==> src/rtl/imm_gen_queue_if.sv <==
// Handshake bundle between the decode producer/consumer and imm_gen_queue.
// The master side drives instructions and accepts immediates.
interface imm_gen_queue_if #(
  parameter int XLEN  = 32,
  parameter int DEPTH = 2
);
  logic                     flush;
  logic                     in_valid;
  logic                     in_ready;
  logic [31:0]              instr;
  logic [2:0]               imm_src;
  logic                     out_valid;
  logic                     out_ready;
  logic [XLEN-1:0]          imm_ext;
  logic                     imm_err;
  logic [$clog2(DEPTH):0]   count;

  modport master (
    output flush, in_valid, instr, imm_src, out_ready,
    input  in_ready, out_valid, imm_ext, imm_err, count
  );

  modport slave (
    input  flush, in_valid, instr, imm_src, out_ready,
    output in_ready, out_valid, imm_ext, imm_err, count
  );
endinterface

==> src/rtl/imm_gen_queue.sv <==
// RISC-V immediate generator feeding a small FIFO; immediates are decoded at
// enqueue time so the output side is purely registered storage.
module imm_gen_queue #(
  parameter int XLEN  = 32,
  parameter int DEPTH = 2
) (
  input logic           clk,
  input logic           rst_n,
  imm_gen_queue_if.slave bus
);
  localparam int PW = $clog2(DEPTH);
  localparam int CW = PW + 1;
  localparam logic [CW-1:0] FULL = CW'(DEPTH);

  logic [XLEN-1:0] imm_mem [DEPTH];
  logic            err_mem [DEPTH];
  logic [PW-1:0]   wr_ptr;
  logic [PW-1:0]   rd_ptr;
  logic [CW-1:0]   occupancy;

  logic            ready;
  logic            valid;
  logic            do_enq;
  logic            do_deq;
  logic [31:0]     imm32;
  logic            new_err;
  logic [XLEN-1:0] new_imm;
  logic            unused_opcode;

  assign ready  = (occupancy != FULL);
  assign valid  = (occupancy != '0);
  assign do_enq = bus.in_valid && ready && !bus.flush;
  assign do_deq = valid && bus.out_ready && !bus.flush;

  // The opcode field carries no immediate bits in any format.
  assign unused_opcode = ^bus.instr[6:0];

  always_comb begin
    imm32   = '0;
    new_err = 1'b0;
    case (bus.imm_src)
      3'd0: imm32 = {{20{bus.instr[31]}}, bus.instr[31:20]};
      3'd1: imm32 = {{20{bus.instr[31]}}, bus.instr[31:25], bus.instr[11:7]};
      3'd2: imm32 = {{19{bus.instr[31]}}, bus.instr[31], bus.instr[7],
                     bus.instr[30:25], bus.instr[11:8], 1'b0};
      3'd3: imm32 = {bus.instr[31:12], 12'b0};
      3'd4: imm32 = {{11{bus.instr[31]}}, bus.instr[31], bus.instr[19:12],
                     bus.instr[20], bus.instr[30:21], 1'b0};
      3'd5: imm32 = {27'b0, bus.instr[19:15]};
      default: begin
        imm32   = '0;
        new_err = 1'b1;
      end
    endcase
  end

  // Every format fits in 32 bits with bit 31 as sign (zimm has bit 31 clear),
  // so a single signed widening covers both XLEN choices.
  assign new_imm = XLEN'($signed(imm32));

  always_ff @(posedge clk) begin
    if (!rst_n) begin
      wr_ptr    <= '0;
      rd_ptr    <= '0;
      occupancy <= '0;
    end else if (bus.flush) begin
      wr_ptr    <= '0;
      rd_ptr    <= '0;
      occupancy <= '0;
    end else begin
      if (do_enq) wr_ptr <= wr_ptr + 1'b1;
      if (do_deq) rd_ptr <= rd_ptr + 1'b1;
      case ({do_enq, do_deq})
        2'b10:   occupancy <= occupancy + 1'b1;
        2'b01:   occupancy <= occupancy - 1'b1;
        default: occupancy <= occupancy;
      endcase
    end
  end

  // Storage is not reset; stale slots are unreachable once pointers clear.
  always_ff @(posedge clk) begin
    if (do_enq) begin
      imm_mem[wr_ptr] <= new_imm;
      err_mem[wr_ptr] <= new_err;
    end
  end

  assign bus.in_ready  = ready;
  assign bus.out_valid = valid;
  assign bus.count     = occupancy;
  assign bus.imm_ext   = valid ? imm_mem[rd_ptr] : '0;
  assign bus.imm_err   = valid ? err_mem[rd_ptr] : 1'b0;
endmodule

==> src/flat_wrapper.sv <==
// flat-port wrapper written by rule: the top's interface ports become plain ports
module imm_gen_queue_flat 
#(
  parameter int XLEN  = 32,
  parameter int DEPTH = 2
)
  (clk, rst_n, bus_flush, bus_in_valid, bus_instr, bus_imm_src, bus_out_ready, bus_in_ready, bus_out_valid, bus_imm_ext, bus_imm_err, bus_count);
  imm_gen_queue_if #(.XLEN(XLEN), .DEPTH(DEPTH)) bus_i ();
  input logic clk;
  input logic rst_n;
  input wire logic [$bits(bus_i.flush)-1:0] bus_flush;
  input wire logic [$bits(bus_i.in_valid)-1:0] bus_in_valid;
  input wire logic [$bits(bus_i.instr)-1:0] bus_instr;
  input wire logic [$bits(bus_i.imm_src)-1:0] bus_imm_src;
  input wire logic [$bits(bus_i.out_ready)-1:0] bus_out_ready;
  output wire logic [$bits(bus_i.in_ready)-1:0] bus_in_ready;
  output wire logic [$bits(bus_i.out_valid)-1:0] bus_out_valid;
  output wire logic [$bits(bus_i.imm_ext)-1:0] bus_imm_ext;
  output wire logic [$bits(bus_i.imm_err)-1:0] bus_imm_err;
  output wire logic [$bits(bus_i.count)-1:0] bus_count;
  assign bus_i.flush = bus_flush;
  assign bus_i.in_valid = bus_in_valid;
  assign bus_i.instr = bus_instr;
  assign bus_i.imm_src = bus_imm_src;
  assign bus_i.out_ready = bus_out_ready;
  assign bus_in_ready = bus_i.in_ready;
  assign bus_out_valid = bus_i.out_valid;
  assign bus_imm_ext = bus_i.imm_ext;
  assign bus_imm_err = bus_i.imm_err;
  assign bus_count = bus_i.count;
  imm_gen_queue #(.XLEN(XLEN), .DEPTH(DEPTH)) u_core (.clk(clk), .rst_n(rst_n), .bus(bus_i));
endmodule
==> config.mk <==
export PLATFORM = asap7
export DESIGN_NAME = imm_gen_queue_flat
export DESIGN_NICKNAME = d
export VERILOG_FILES = /design/src/rtl/imm_gen_queue_if.sv /design/src/rtl/imm_gen_queue.sv /design/src/flat_wrapper.sv
export SDC_FILE = /design/constraint.sdc
export NUM_CORES = 1
export LEC_CHECK = 0
export BUFFER_PORTS_ARGS = -buffer_cell BUFx2_ASAP7_75t_R
export CAP_MARGIN = 10
export CORE_ASPECT_RATIO = 0.8
export CORE_MARGIN = 1
export CORE_UTILIZATION = 53
export CORNER = BC
export CTS_BUF_LIST = BUFx2_ASAP7_75t_R BUFx4_ASAP7_75t_R BUFx8_ASAP7_75t_R
export CTS_CLUSTER_DIAMETER = 8
export DETAILED_ROUTE_END_ITERATION = 6
export HOLD_SLACK_MARGIN = 12.0
export PLACE_DENSITY = 0.83
export SLEW_MARGIN = 20
export SYNTH_ARGS = -nofsm -noshare
export SYNTH_HDL_FRONTEND = slang
export SYNTH_SLANG_ARGS = --single-unit
==> constraint.sdc <==
# times in ps, capacitances in fF
create_clock -name clk -period 144 [get_ports clk]
set_input_delay 7.2 -clock clk [delete_from_list [all_inputs] [get_ports clk]]
set_output_delay 7.2 -clock clk [all_outputs]
set_load 10 [all_outputs]
==> impl_metrics.toml <==
[logic_synthesis]
netlist_instances = 478
yosys_warnings = 1
synth.distinct_cells = 29
synth_commonest_cells = "DFFHQNx1 (71), INVx1 (66), AND4x1 (41)"
synthesis.nets = 518
synth_area_leader_cell = "DFFHQNx1"
async_flop_share = 0
syn_avg_cell_area_um2 = 0.1208
yosysMostFrequentCell = "DFFHQNx1"
ys_seq_elements = 71
synth_area_um2 = 57.75
synth.area.top_cells = "DFFHQNx1 (36%), AOI21x1 (7.7%), OA211x2 (7.3%), AND4x1 (7.2%), AO21x1 (5.6%)"
synth-main-ff-cell = "DFFHQNx1"
yosysSeqAreaShare = 0.3585
netlist.area_leader.share = 0.3585

[detailed_routing]
drc = 0
ant_nets = 0
wl_m4_um = 196
drt-total-wl_um = 1448
wl_per_cell_um = 2.099
routedLengthm2_um = 511
wl_m3_um = 701
dr.pass1.iters = 4
drtIter0Drc = 155
vias = 5004
vias_per_cell = 7.252

[final_layout]
nNetsFinal = 657
finish.instance_area_um2 = 77.61
fillers = 466
diodes = 0
fin_util = 0.7282
seqCellArea_um2 = 20.73
drive_gt1_frac = 0.4630
multiInputGateArea_um2 = 29.82
area_delta_synth_final_pct = 34.39

[timing]
setup_viol = 106
rsz0062_at_grt = "true"
hold_viol_final = 0
finalCritPeriodShare = 1.350
max_slew_margin = 0.7986
slew_violations = 0
skew_ps = 2.979
tightest_slew_ps = 64.45
fmax_mhz = 5145
final.min_clock_period_ps = 194.4
layout_setup_ws_ps = -50.37

[outcome]
status = "finished, violations left"
violations = "negative setup slack"

[global_route]
grt_pass1_wl_um = 2106
grt_max_degree = 27
grt-ovfl-total = 0
grt_pass1_vias = 4475
grtUsageTotal = 0.1065

[die]
fp-row-count = 34
die_w_um = 13.67
start_util = 0.5419
core_um2 = 106.6
fp.dieH_um = 11.34
pin_count = 77
dieArea_um2 = 155.0

[power]
powerDensity_nw_per_um2 = 31080
peakVddDrop_v = 0.008928
static-leakage-power_uw = 0.05828

[clock_network]
htree_num_levels = 3
clk_path_buf_depth = 2
cts_root_buf = "BUFx4"
insertion_delay_ps = 47
numCtsBuffers = 9
cts_tree = "done"
path_clk_slew_ps = 18
cts_sinks = 71

[worst_setup_path]
required_ps = 137
worst-setup-path-type = "flip-flop to primary output"
startpoint_type = "flip-flop"
path_max_fanout = 8
critPathCaptureType = "primary output"
cp_data_arrival_time_ps = 187

[place]
gp_congestion = 0.5181
dp_slack_ps = -24.67
io_buffers = 69
placed_cell_area_um2 = 64.69
place_hpwl_um = 897.9

[worst_hold_path]
hold_class = "input port to flip-flop"

[run]
max_cap_viol_count = 0
[critical path, stage by stage, from the launching register on]
cell      delay, ps
DFFHQNx2         48
BUFx6f           20
BUFx12f          16
NAND2x1           6
OA211x2          28
BUFx6f           17
[worst paths after layout]
check                         from                     to  slack (ps)  cells past startpoint
max                      flip-flop        bus_imm_ext[12]         -50                      5
min                   bus_in_valid          u_core.wr_ptr          16                      5
max reg2reg    u_core.bus.count[0]  u_core.imm_mem[1][29]         -42                      8
min reg2reg  u_core.imm_mem[1][21]  u_core.imm_mem[1][21]          36                      1
[registers in the layout, summed over array words and instances, names as in the netlist, named ones only]
register and cells:
u_core.wr_ptr 1, u_core.imm_mem 64, u_core.bus.count 2, u_core.err_mem 2, u_core.rd_ptr 1
[cells by family (layout without fill, tap and decap cells)]
family / Yosys count / count (layout) / share of synthesized area
buffers and inverters: 114 / 258 / 0.1272
adder cells (fa/ha/maj): 1 / 1 / 0.002272
flip-flops: 71 / 71 / 0.3585
AND/OR/NAND/NOR: 142 / 142 / 0.2328
XOR/XNOR: 1 / 1 / 0.002777
AO/OA/AOI/OAI: 149 / 149 / 0.2764
[where the power goes]
part	switching (uW)	internal, uW
registers	118	1020
clock network	280	178
logic	383	429
total	781	1630
[placed cells by master (no fill, tap or decap), drive strengths merged]
cell type and instances:
AND2 9, AND3 18, AND4 45, AO21 37, AO221 4, AOI21 38
BUF 184, DFFHQN 71, INV 74, MAJ 1, NAND2 39, NOR2 1
NOR3 1, OA21 31, OA211 36, OAI21 3, OR2 7, OR3 14
OR4 8, XNOR2 1
[layout make-up]
type / count / share of cell area
clock inverter: 6 / 0.005636
clock buffer: 10 / 0.01277
tap: 68 / 0.02555
sequential: 71 / 0.2671
timing repair buffer: 174 / 0.2649
inverter: 68 / 0.03983
multi-input combinational: 293 / 0.3842
[layer usage]
metal,up-vias,part of all wire,track usage
M1,1934,-,-
M2,2619,0.35,0.2501
M3,406,0.48,0.2109
M4,45,0.14,0.02924
M5,0,0.026,0.02860
M6,0,0,0
M7,-,0,0
[repair_timing]
action / in CTS / in global routing
endpoints found under the setup margin: 103 / 108
hold buffers: 31 / 1
gates cloned: 7 / 10
endpoints found under the hold margin: 54 / 1
resized for setup: 135 / 45
setup buffers: 12 / 7
pin swaps: 3 / 28
[metrics by stage]
step	hold slack, ps	instances	setup TNS (ps)	total power, uW
after detailed placement	36.34	607	-1648	1851
final	15.88	690	-4054	2412
after global placement	36.00	607	-1454	1837
after global routing	14.87	690	-4395	2469
after CTS	12.51	672	-3465	2364
after floorplan	24.27	478	-1696	1752
Power figures use the tool's default switching activity.
